--- config.mk ---
export PLATFORM = ihp-sg13g2
export DESIGN_NAME = regfile_wb_arbiter
export DESIGN_NICKNAME = d
export VERILOG_FILES = /design/src/rtl/regfile_wb_arbiter.sv
export SDC_FILE = /design/constraint.sdc
export NUM_CORES = 1
export LEC_CHECK = 0
export ABC_CLOCK_PERIOD_IN_PS = 1500
export BUFFER_PORTS_ARGS = -buffer_cell sg13g2_buf_2
export CAP_MARGIN = 20
export CORE_UTILIZATION = 44
export DETAILED_ROUTE_END_ITERATION = 7
export PLACE_DENSITY = 0.77
export SETUP_SLACK_MARGIN = 0.1
export SLEW_MARGIN = 10
export SYNTH_ARGS = -nofsm -noshare
export SYNTH_HDL_FRONTEND = slang
export SYNTH_SLANG_ARGS = --single-unit
--- constraint.sdc ---
create_clock -name clkg -period 1.5 [get_ports clkg]
set_clock_uncertainty 0.05 [all_clocks]
set_input_delay 0.15 -clock clkg [delete_from_list [all_inputs] [get_ports clkg]]
set_output_delay 0.15 -clock clkg [all_outputs]
set_load 0.05 [all_outputs]
--- src/rtl/regfile_wb_arbiter.sv ---
// Round-robin writeback arbiter for the register bank write port, with a
// pending-load scoreboard that blocks WAW writes and flags decode hazards.
module regfile_wb_arbiter #(
  parameter int NREQ = 3,
  parameter int DW   = 8,
  parameter int AW   = 3
) (
  input  logic               clkg,
  input  logic               rst,
  input  logic [NREQ-1:0]    req_v,
  input  logic [NREQ*AW-1:0] req_rd,
  input  logic [NREQ*DW-1:0] req_dat,
  output logic [NREQ-1:0]    req_rdy,
  input  logic               lock_v,
  input  logic [AW-1:0]      lock_rd,
  output logic               lock_ok,
  input  logic [AW-1:0]      rs_i,
  input  logic [AW-1:0]      rs2_i,
  output logic               haz_rs,
  output logic               haz_rs2,
  output logic               wb_we,
  output logic [AW-1:0]      wb_rd,
  output logic [DW-1:0]      wb_dat,
  output logic [2**AW-1:0]   pend_o
);

  localparam int NR = 2**AW;
  localparam int PW = (NREQ > 1) ? $clog2(NREQ) : 1;

  logic [NR-1:0]   pend_reg, pend_next;
  logic [PW-1:0]   ptr_reg, ptr_next;
  logic [NREQ-1:0] elig;
  logic [NREQ-1:0] gnt;
  logic            gnt_any;
  logic [PW-1:0]   gnt_idx;
  logic [AW-1:0]   gnt_rd;
  logic [DW-1:0]   gnt_dat;
  logic            load_clr;

  // The load unit is never held off: it is the one that retires the pending entry.
  generate
    for (genvar gi = 0; gi < NREQ; gi++) begin : g_elig
      if (gi == 1) begin : g_load
        assign elig[gi] = req_v[gi];
      end else begin : g_other
        assign elig[gi] = req_v[gi] & ~pend_reg[req_rd[gi*AW +: AW]];
      end
    end
  endgenerate

  always_comb begin
    int s;
    s        = 0;
    gnt      = '0;
    gnt_any  = 1'b0;
    gnt_idx  = '0;
    gnt_rd   = '0;
    gnt_dat  = '0;
    load_clr = 1'b0;
    for (int k = 0; k < NREQ; k++) begin
      s = int'(ptr_reg) + k;
      if (s >= NREQ) s = s - NREQ;
      for (int i = 0; i < NREQ; i++) begin
        if (!gnt_any && (i == s) && elig[i]) begin
          gnt_any  = 1'b1;
          gnt[i]   = 1'b1;
          gnt_idx  = PW'(i);
          gnt_rd   = req_rd[i*AW +: AW];
          gnt_dat  = req_dat[i*DW +: DW];
          load_clr = (i == 1);
        end
      end
    end
  end

  assign ptr_next = (gnt_idx == PW'(NREQ-1)) ? '0 : gnt_idx + 1'b1;
  assign req_rdy  = gnt;
  assign lock_ok  = lock_v & (lock_rd != '0) & ~pend_reg[lock_rd];
  assign haz_rs   = pend_reg[rs_i] & (rs_i != '0);
  assign haz_rs2  = pend_reg[rs2_i] & (rs2_i != '0);
  assign pend_o   = pend_reg;

  // Set is applied after clear so a back-to-back load to the same register stays pending.
  always_comb begin
    pend_next = pend_reg;
    if (load_clr) pend_next[gnt_rd] = 1'b0;
    if (lock_ok)  pend_next[lock_rd] = 1'b1;
  end

  always_ff @(posedge clkg or posedge rst) begin
    if (rst) begin
      wb_we    <= 1'b0;
      wb_rd    <= '0;
      wb_dat   <= '0;
      pend_reg <= '0;
      ptr_reg  <= '0;
    end else begin
      wb_we    <= gnt_any & (gnt_rd != '0);
      pend_reg <= pend_next;
      if (gnt_any) begin
        wb_rd   <= gnt_rd;
        wb_dat  <= gnt_dat;
        ptr_reg <= ptr_next;
      end
    end
  end

endmodule
==> results of run 1 <==
[cells in the mapped netlist]
cell	n
nand2_1	30
dfrbpq_1	22
a22oi_1	13
inv_1	11
o21ai_1	10
mux2_1	9
mux4_1	7
a21o_1	6
and2_1	6
nor2_1	6
nor2b_1	6
a221oi_1	4
buf_1	4
nand2b_1	4
nand3b_1	4
nand4_1	4
and3_1	3
buf_4	3
nor3_1	3
a21oi_1	2
nor4_1	2
and4_1	1
buf_2	1
buf_8	1
mux2_2	1
nand3_1	1
nor2_2	1
nor3_2	1
[power groups by stage]
stage | Combinational [mW] | Clock [mW] | Sequential (mW)
finish | 2.14 | 0.282 | 1.29
global route | 2.27 | 0.307 | 1.31
CTS | 1.81 | 0.273 | 1.29
detailed placement | 1.68 | 0 | 1.30
global placement | 1.66 | 0 | 1.29
floorplan | 0.708 | 0 | 1.66
[cell families (layout without fill, tap and decap cells)]
logic type      after synthesis  in the layout
buf+inv                      20            160
flops                        22             22
simple gates                 72             72
mux                          17             17
compound gates               35             35
[cell type report]
cell class / count / area [um^2] / area share [%]
Multi-Input combinational cell: 124 / 1570 / 36.5
Timing Repair Buffer: 141 / 1480 / 34.6
Sequential cell: 22 / 1090 / 25.4
Clock buffer: 6 / 79.8 / 1.86
Inverter: 11 / 59.9 / 1.39
Clock inverter: 2 / 10.9 / 0.254
[per-layer routing]
layer / routed length [um] / GRT usage (%) / share of wire (%) / up-vias
Metal4: 694 / 0.188 / 8.0 / 0
Metal5: 0 / 0 / 0 / -
Metal3: 3010 / 10.2 / 35 / 109
Metal1: - / - / - / 905
Metal2: 4980 / 23.4 / 57 / 869
[worst paths after layout]
| path | from | end |
|---|---|---|
| setup reg to reg | pend_o[7] | pend_o[5] |
| max in group asynchronous | rst | ptr_reg[1] |
| hold reg to reg | wb_rd[0] | wb_rd[0] |
| setup / recovery | pend_o[7] | pend_o[5] |
| min in group clkg | lock_v | pend_o[6] |
| hold / removal | rst | wb_dat[0] |
[worst max-delay path, cell delays in order (launching register included)]
cell	delay (ns)
dfrbpq_2	0.21
mux4_1	0.21
mux2_2	0.17
buf_1	0.09
nor3_2	0.10
buf_2	0.12
and3_1	0.13
a221oi_1	0.05
buf_4	0.13
buf_8	0.08
nor4_2	0.15
o21ai_1	0.09
[timing repair]
action | 4_1_cts | 5_1_grt
setup buffers | 12 | 18
hold buffers | 0 | 0
resized for setup | 15 | 40
endpoints found under the setup margin | 22 | 24
endpoints found under the hold margin | 0 | 0
pin swaps | 16 | 25
[layout by cell type (no fill, tap or decap), types with 3 or more instances in the layout]
cell type  Yosys  routed
buf_2          1      81
buf_1          4      46
nand2_1       30      16
nand2_2        0      14
dfrbpq_1      22      14
inv_1         11      13
a22oi_1       13      13
o21ai_1       10      10
mux2_1         9       9
buf_8          1       9
dfrbpq_2       0       8
mux4_1         7       7
buf_4          3       7
a21o_1         6       6
nor2b_1        6       5
nor2_1         6       5
nand3b_1       4       4
and2_1         6       4
a221oi_1       4       4
nand4_1        4       4
buf_16         0       4
nand2b_1       4       3
nor3_2         1       3
and3_1         3       3
[stage by stage]
stage | setup slack (ns) | power [mW]
after floorplan | -0.0647 | 2.37
after global placement | -0.0629 | 2.95
after detailed placement | -0.170 | 2.98
after CTS | -0.0515 | 3.37
after global routing | -0.266 | 3.89
final | -0.196 | 3.72
==> out/results.txt, run 1 <==
Syn_nets: 214
RSZ-0062 raised after global routing: true
Die Span X: 114 um
Drt drc: 0
Core area: 5910 um^2
First-pass GRT wire length: 11400 um
Largest fanout on the critical path: 6
Yosys reg bits: 22
DRT Pass-1 Iters: 4
Final setup violating endpoints: 23
Final period utilization: 113%
Starting Density: 45.9%
Number of port buffers: 73
Tapcell Cnt: 0
Area leader, netlist: dfrbpq_1
Layout cell share with drive strength beyond 1: 43.8%
Max VDD drop: 11.7 mV
WL per Instance: 28.4 um
Post-DP HPWL: 5750 um
Via count: 1883
Top cells by area, synth: dfrbpq_1 (40%), mux4_1 (9.8%), nand2_1 (8.0%)
Leak: 144 nW
Psw: 1.44 mW
Setup TNS: -1.60 ns
Net Sw Frac: 38.8%
Clock Sinks: 22
Crit start category: flop
Synth Instances: 166
Gate power share: 57.6%
# rows: 20
Max-Cap Viols: 0
Synth cell types: 28
Data required, critical path: 1.52 ns
GRT Util Overall: 8.02%
Final number of max-transition violations: 0
Slew margin rel.: 90.5%
Finished Core Util: 72.6%
Mean Syn Cell Area: 16.4 um^2
Min Tclk post-route: 1.70 ns
Largest family of logic cells by synthesized area: simple AND/OR/NAND/NOR gates
Post-route setup slack: -0.196 ns
Register area share after synthesis: 39.7%
Post-synthesis mux area share: 16.6%
Design area: 4290 um^2
Part of the power in registers: 34.8%
Nets: 353
Worst-Margin Slew: 0.237 ns
Status: finished with violations
Gr ovfl total: 0
Mapped cell area: 2720 um^2
Hold Violations, Final: 0
DIE AREA: 12900 um^2
Simple-gate share of the synthesized area: 23.5%
H-tree levels: 2
Inst Count DP: 268
Critical path class: flop to flop
Final non-filler cell total: 306
CP Capture Type: flop
Largest net degree at the start of global routing: 9
Die span in y: 114 um
Top-area cell type share of the netlist area: 39.7%
F_max: 0.590 GHz
Pint: 2.27 mW
Area grow syn2layout: 58.0%
Failing checks: setup timing
Xor/xnor cell area share of the yosys netlist: 0%
Clock power frac: 7.6%
Crit path DAT: 1.72 ns
Fill cell count: 251
Worst Hold Class: input pin to asynchronous set/reset pin
Initial antenna violation count: 0
Max-fanout violation count: 0
CTS Buffer Depth: 2
Compound-Gate Fraction of Synth Area: 14.1%
Worst Reg-to-Reg Cells: 11
Vias in the first global route: 1715
Flop-to-flop setup slack: -0.20 ns
Root Driver: buf_4
Worst-Skew Late Latency: 0.20 ns
Clock buffer count from CTS: 5
Boundary pin count: 74
Routed WL: 8690 um
GP Congestion: 0.459
WHS: 0.127 ns
TritonCTS clock tree: built
Initial drt markers: 131
Placement Cell Area: 3630 um^2
Vias/cell: 6.15
Ant diodes: 0
Antenna-violating nets left: 0
Number of synthesis warnings: 1
Pwr Density: 866 nW/um^2
Clock-pin slew on the worst setup and hold paths: 0.05 ns
(Power assumes the default switching activity.)
==> run 2: changes to the inputs <==
--- a/config.mk
+++ b/config.mk
@@ -5,11 +5,13 @@
 export SDC_FILE = /design/constraint.sdc
 export NUM_CORES = 1
 export LEC_CHECK = 0
+export ABC_AREA = 1
 export ABC_CLOCK_PERIOD_IN_PS = 1500
 export BUFFER_PORTS_ARGS = -buffer_cell sg13g2_buf_2
 export CAP_MARGIN = 20
-export CORE_UTILIZATION = 44
+export CORE_UTILIZATION = 45
 export DETAILED_ROUTE_END_ITERATION = 7
+export GPL_ROUTABILITY_DRIVEN = 0
 export PLACE_DENSITY = 0.77
 export SETUP_SLACK_MARGIN = 0.1
 export SLEW_MARGIN = 10
==> run 2 against run 1 <==
  * The run still ends with setup timing unresolved
  * Critical path depth grew 4
  * Worst hold slack worse by 0.038 ns
  * Worst setup slack got worse by 0.027 ns
  * Core utilization grew 3.7 points
  * Sequential power shrank 4%
  * Total power shrank 12%
  * Non-clock buffer count fell by 3
  * Combinational power fell by 17%
  * Clock power down 2%
  * First-iteration DRC count up 8.4%
  * Synthesized area up 5.8%
  * Sequential share of layout area decreased by 1.5 points
  * Largest power group unchanged
  * Highest routed layer unchanged
==> out/results.txt, run 2 <==
TritonCTS clock tree: built
DIE AREA: 13200 um^2 (+2.4%)
Max-fanout violation count: 0 (unchanged)
Clock buffer count from CTS: 5 (unchanged)
Tapcell Cnt: 0 (unchanged)
First-pass GRT wire length: 12300 um (+8.2%)
Die Span X: 115 um (+1.2%)
# rows: 20 (unchanged)
Total power: 3.29 mW (-12%)
Post-route setup slack: -0.223 ns (-0.0269 ns)
Worst Reg-to-Reg Cells: 15 (+4)
Max VDD drop: 9.10 mV (-23%)
Metal3 wire len: 3700 um (+23%)
Core area: 5990 um^2 (+1.2%)
Delay of the slowest critical-path stage: 0.22 ns (about the same)
Via count: 2236 (+19%)
Slew margin rel.: 90.9% (+0.36 points)
Top-area cell type share of the netlist area: 37.5% (-2.2 points)
WL Metal2: 5030 um (+0.86%)
Root Driver: buf_4
Worst-Skew Late Latency: 0.20 ns (about the same)
Top cells by area, synth: dfrbpq_1 (38%), nand2_1 (20%), nand3_1 (6.0%)
Register area share after synthesis: 37.5% (-2.2 points)
Failing checks: setup timing
Max-Cap Viols: 0 (unchanged)
Data required, critical path: 1.53 ns (about the same)
Final period utilization: 115% (+1.8 points)
Crit path cell chain: nand2_2 -> nand3_1 -> nand3_1 -> nand3_1 -> buf_1 -> inv_2 -> nand2_2 -> nand3_1 -> inv_2 -> nand2_2 -> o21ai_1 -> nand2b_2 -> nand3_1 -> nand2_1 -> nand2_1
RSZ-0062 raised after global routing: true
Finished Core Util: 76.3% (+3.7 points)
Fill cell count: 270 (+7.6%)
Yosys reg bits: 22 (unchanged)
Commonest non-fill, non-tap cell in the layout: buf_2
Layout cell share with drive strength beyond 1: 43.0% (-0.74 points)
WL per Instance: 25.1 um (-12%)
Mapped cell area: 2870 um^2 (+5.8%)
Number of synthesis warnings: 1 (unchanged)
Most frequent cells after synthesis: nand2_1 (78), dfrbpq_1 (22), inv_1 (22), nand3_1 (19), o21ai_1 (17)
Worst-Margin Slew: 0.228 ns (-0.00910 ns)
Routed WL: 9390 um (+8.0%)
Mean Syn Cell Area: 12.3 um^2 (-25%)
Most frequent cells in the layout: buf_2 (75), nand2_1 (48), buf_1 (48)
DRT Pass-1 Iters: 4 (unchanged)
Ant diodes: 0 (unchanged)
GRT Util Overall: 8.46% (+0.44 points)
Nets: 421 (+19%)
Synth Instances: 233 (+40%)
CP bufs+invs: 3 (-1)
F_max: 0.580 GHz (-1.6%)
Gr ovfl total: 0 (unchanged)
Synth cell types: 24 (-14%)
Min Tclk post-route: 1.72 ns (+0.0269 ns)
Most frequent cell after synthesis: nand2_1
Initial antenna violation count: 0 (unchanged)
Crit start category: flop
Top delay family on crit path: simple AND/OR/NAND/NOR gates
Vias/cell: 5.98 (-2.8%)
Critical Path Stages: 15 (+4)
Status: finished with violations
Clock Sinks: 22 (unchanged)
Area grow syn2layout: 59.0%
Final number of max-transition violations: 0 (unchanged)
Crit path DAT: 1.75 ns (+0.03 ns)
Flop-to-flop setup slack: -0.22 ns (-0.03 ns)
Worst hold stages: 3
Most frequent CP cell: nand3_1
Starting Density: 48.0% (+2.1 points)
Largest net degree at the start of global routing: 9 (unchanged)
Metal4 routed WL: 662 um (-4.6%)
CTS Buffer Depth: 2 (unchanged)
Die span in y: 115 um (+1.2%)
Vias in the first global route: 1997 (+16%)
Leak: 131 nW (-8.8%)
Antenna-violating nets left: 0 (unchanged)
Critical path class: flop to flop
Post-DP HPWL: 5960 um (+3.7%)
Number of port buffers: 73 (unchanged)
Hold Violations, Final: 0 (unchanged)
Boundary pin count: 74 (unchanged)
Area leader, netlist: dfrbpq_1
Slowest cell on crit path: dfrbpq_2
Pwr Density: 720 nW/um^2 (-17%)
Initial drt markers: 142 (+8.4%)
Drt drc: 0 (unchanged)
CP Capture Type: flop
H-tree levels: 2 (unchanged)
Syn_nets: 281 (+31%)
Top_reg_cell synth: dfrbpq_1
Largest fanout on the critical path: 6 (unchanged)
Clock-pin slew on the worst setup and hold paths: 0.05 ns (about the same)
Worst Hold Class: input pin to flop
Final setup violating endpoints: 21 (-8.7%)
run 2: report_power, final:
part / switching (mW) / internal (mW)
registers: 0.127 / 1.11
clock network: 0.142 / 0.134
logic: 1.04 / 0.725
total: 1.31 / 1.97
run 2: repair_timing:
action,4_1_cts,5_1_grt
hold buffers,0,0
pin swaps,19,19
endpoints found under the setup margin,25,26
setup buffers,25,9
resized for setup,40,32
run 2: area by class of cell:
type                            count  area (um^2)  share of cell area [%]
Multi-Input combinational cell    180         1710                    37.4
Timing Repair Buffer              138         1520                    33.3
Sequential cell                    22         1090                    23.9
Inverter                           26          158                    3.46
Clock buffer                        6         79.8                    1.75
Clock inverter                      2         10.9                   0.238
run 2: metrics by stage:
step | cell area (um^2) | setup slack, ns | setup TNS, ns | hold slack (ns) | std cells
after floorplan | 2920 | 0.0562 | 0 | 0.207 | 233
after global placement | 3730 | -0.0530 | -0.524 | 0.242 | 332
after detailed placement | 3730 | -0.0893 | -0.937 | 0.242 | 332
after CTS | 4320 | -0.00260 | -0.00260 | 0.0931 | 365
after global routing | 4570 | -0.377 | -4.09 | 0.0777 | 374
final | 4570 | -0.223 | -1.27 | 0.0882 | 374
run 2: routing by layer:
metal	part of all wire (%)	GRT usage, %	up-vias
Metal1	-	-	1068
Metal2	54	22.5	1052
Metal3	39	12.5	116
Metal4	7.1	0	0
Metal5	0	0	-
run 2: kinds of logic after synthesis:
family	count (synthesis)	synth area share (%)
DFF	22	37.5
and+or+nand+nor	144	41.9
AOI/OAI and AO/OA	36	12.3
buffers and inverters	31	8.33
run 2: final timing paths:
| check | end | from |
|---|---|---|
| max in group asynchronous | wb_rd[2] | rst |
| hold reg to reg | wb_rd[1] | wb_rd[1] |
| min in group asynchronous | pend_o[1] | rst |
| setup / recovery | pend_o[7] | pend_o[7] |
| hold / removal | wb_dat[1] | req_dat[17] |
| setup reg to reg | pend_o[7] | pend_o[7] |
run 2: worst register-to-register path, stage by stage (launching register included):
cell      delay (ns)
dfrbpq_2        0.22
nand2_2         0.05
nand3_1         0.04
nand3_1         0.09
nand3_1         0.08
buf_1           0.09
inv_2           0.03
nand2_2         0.04
nand3_1         0.14
inv_2           0.11
nand2_2         0.08
o21ai_1         0.09
nand2b_2        0.19
nand3_1         0.15
nand2_1         0.09
nand2_1         0.06
==> run 3: changes to the inputs <==
--- a/config.mk
+++ b/config.mk
@@ -12,7 +12,7 @@
 export CORE_UTILIZATION = 45
 export DETAILED_ROUTE_END_ITERATION = 7
 export GPL_ROUTABILITY_DRIVEN = 0
-export PLACE_DENSITY = 0.77
+export PLACE_DENSITY = 0.74
 export SETUP_SLACK_MARGIN = 0.1
 export SLEW_MARGIN = 10
 export SYNTH_ARGS = -nofsm -noshare
==> run 3 against run 2 <==
  * The flow still finishes with violations (setup timing)
  * Worst setup slack better by 0.17 ns
  * Clock-buffer cell count stayed put
  * First-iteration DRC count is 20% lower
  * Critical path type unchanged
==> out/results.txt, run 3 (synthesis results as in run 2) <==
Max-fanout violation count: 0 (unchanged)
Finished Core Util: 72.3% (-4.0 points)
Leak: 135 nW (+3.2%)
Core area: 5990 um^2 (unchanged)
CP Capture Type: flop
Pwr Density: 706 nW/um^2 (-1.9%)
Clock-pin slew on the worst setup and hold paths: 0.04 ns (about the same)
Metal3 wire len: 3280 um (-11%)
Clock buffer count from CTS: 5 (unchanged)
Critical path class: flop to flop
Vias/cell: 5.31 (-11%)
First-pass GRT wire length: 11500 um (-6.1%)
RSZ-0062 raised after global routing: true
Root Driver: buf_4
Post-route setup slack: -0.0512 ns (+0.172 ns)
Final period utilization: 103% (-11 points)
Max-Cap Viols: 0 (unchanged)
TritonCTS clock tree: built
WHS: 0.103 ns (+0.0149 ns)
Worst Hold Class: input pin to flop
GRT Util Overall: 7.85% (-0.61 points)
Data required, critical path: 1.53 ns (about the same)
Layout cell share with drive strength beyond 1: 40.9% (-2.2 points)
Failing checks: setup timing
WL Metal2: 4260 um (-15%)
Post-CTS Hold Buffers: 0 (unchanged)
Via count: 1950 (-13%)
DIE AREA: 13200 um^2 (unchanged)
Placement Cell Area: 3700 um^2 (-0.68%)
Metal4 routed WL: 107 um (-84%)
Most frequent cells in the layout: buf_2 (76), nand2_1 (56), buf_1 (46)
Drt drc: 0 (unchanged)
Seq. cell area: 1090 um^2 (unchanged)
Routed WL: 7650 um (-19%)
Die span in y: 115 um (unchanged)
DRT Pass-1 Iters: 4 (unchanged)
H-tree levels: 2 (unchanged)
Gr ovfl total: 0 (unchanged)
Status: finished with violations
Post-Place Worst Slack: -0.0755 ns (+0.0138 ns)
WL per Instance: 20.8 um (-17%)
Boundary pin count: 74 (unchanged)
Worst-Margin Slew: 0.231 ns (+0.00340 ns)
Nets: 414 (-1.7%)
Final number of max-transition violations: 0 (unchanged)
Initial drt markers: 114 (-20%)
Max VDD drop: 11.8 mV (+30%)
Vias in the first global route: 1941 (-2.8%)
F_max: 0.645 GHz (+11%)
Largest net degree at the start of global routing: 9 (unchanged)
Multi-input logic area: 1680 um^2 (-1.6%)
Largest fanout on the critical path: 3 (-3)
Worst-Skew Late Latency: 0.19 ns (about the same)
Fill cell count: 299 (+11%)
Slew margin rel.: 90.8% (-0.14 points)
CTS Buffer Depth: 2 (unchanged)
Starting Density: 48.0% (unchanged)
Final setup violating endpoints: 14 (-33%)
Clock Sinks: 22 (unchanged)
Initial antenna violation count: 0 (unchanged)
Post-DP HPWL: 5890 um (-1.2%)
Tapcell Cnt: 0 (unchanged)
Commonest non-fill, non-tap cell in the layout: buf_2
Min Tclk post-route: 1.55 ns (-0.172 ns)
Crit path DAT: 1.58 ns (-0.17 ns)
Setup TNS: -0.403 ns (+0.863 ns)
Design area: 4330 um^2 (-5.2%)
Antenna-violating nets left: 0 (unchanged)
Die Span X: 115 um (unchanged)
# rows: 20 (unchanged)
Area grow syn2layout: 50.7%
Ant diodes: 0 (unchanged)
Number of port buffers: 73 (unchanged)
Hold Violations, Final: 0 (unchanged)
Crit start category: flop
==> run 3: cell types whose count changed in the layout (fill, tap and decap cells not counted), sizes merged <==
cell  delta
buf      -7
==> run 3: cell type report <==
type,count,area share (%)
inverters,26,3.69
clock buffers,6,1.84
flip-flops and latches,22,25.2
clock inverters,2,0.251
repair buffers,131,30.2
multi-input cells,180,38.8
==> run 3: final timing paths <==
path / start / depth (start not counted) / end / slack [ns]
min: req_dat[19] / 3 / wb_dat[3] / 0.10
max in group asynchronous: rst / 3 / pend_o[2] / 0.83
max: pend_o[1] / 16 / pend_o[3] / -0.05
min in group asynchronous: rst / 2 / wb_dat[1] / 0.27
max reg2reg: pend_o[1] / 16 / pend_o[3] / -0.05
min reg2reg: wb_rd[1] / 1 / wb_rd[1] / 0.27
==> run 3: routing by layer <==
metal	up-vias	global-route usage (%)	share of wire, %
Metal4	0	0	1.4
Metal1	1053	-	-
Metal3	36	12.7	43
Metal5	-	0	0
Metal2	861	19.5	56
==> run 3: critical path, stage by stage, from the launching register on <==
cell      delay, ns
dfrbpq_2       0.22
a21oi_2        0.06
o21ai_1        0.05
nand3_1        0.12
nor2b_1        0.09
nor2b_2        0.09
nor2_2         0.06
nand4_1        0.16
buf_1          0.10
buf_1          0.06
buf_2          0.07
a21oi_2        0.07
nor2b_2        0.05
nor2_2         0.06
nand2_1        0.05
nand2_1        0.04
nand2_1        0.04
==> run 3: where the power goes <==
part | switching [mW] | internal (mW)
clock | 0.127 | 0.134
combinational | 0.973 | 0.600
sequential | 0.109 | 1.11
total | 1.21 | 1.85
==> run 3: timing repair <==
item / in CTS / in global routing
setup endpoints to repair: 24 / 26
gates resized for setup: 38 / 15
pin swaps: 13 / 7
setup buffers: 17 / 15
==> run 3: through the flow <==
stage	total power, mW	std cells
3_3_place_gp	2.53	327
2_1_floorplan	2.10	233
3_5_place_dp	2.53	327
6_report	3.06	367
4_1_cts	2.95	352
5_1_grt	3.22	367
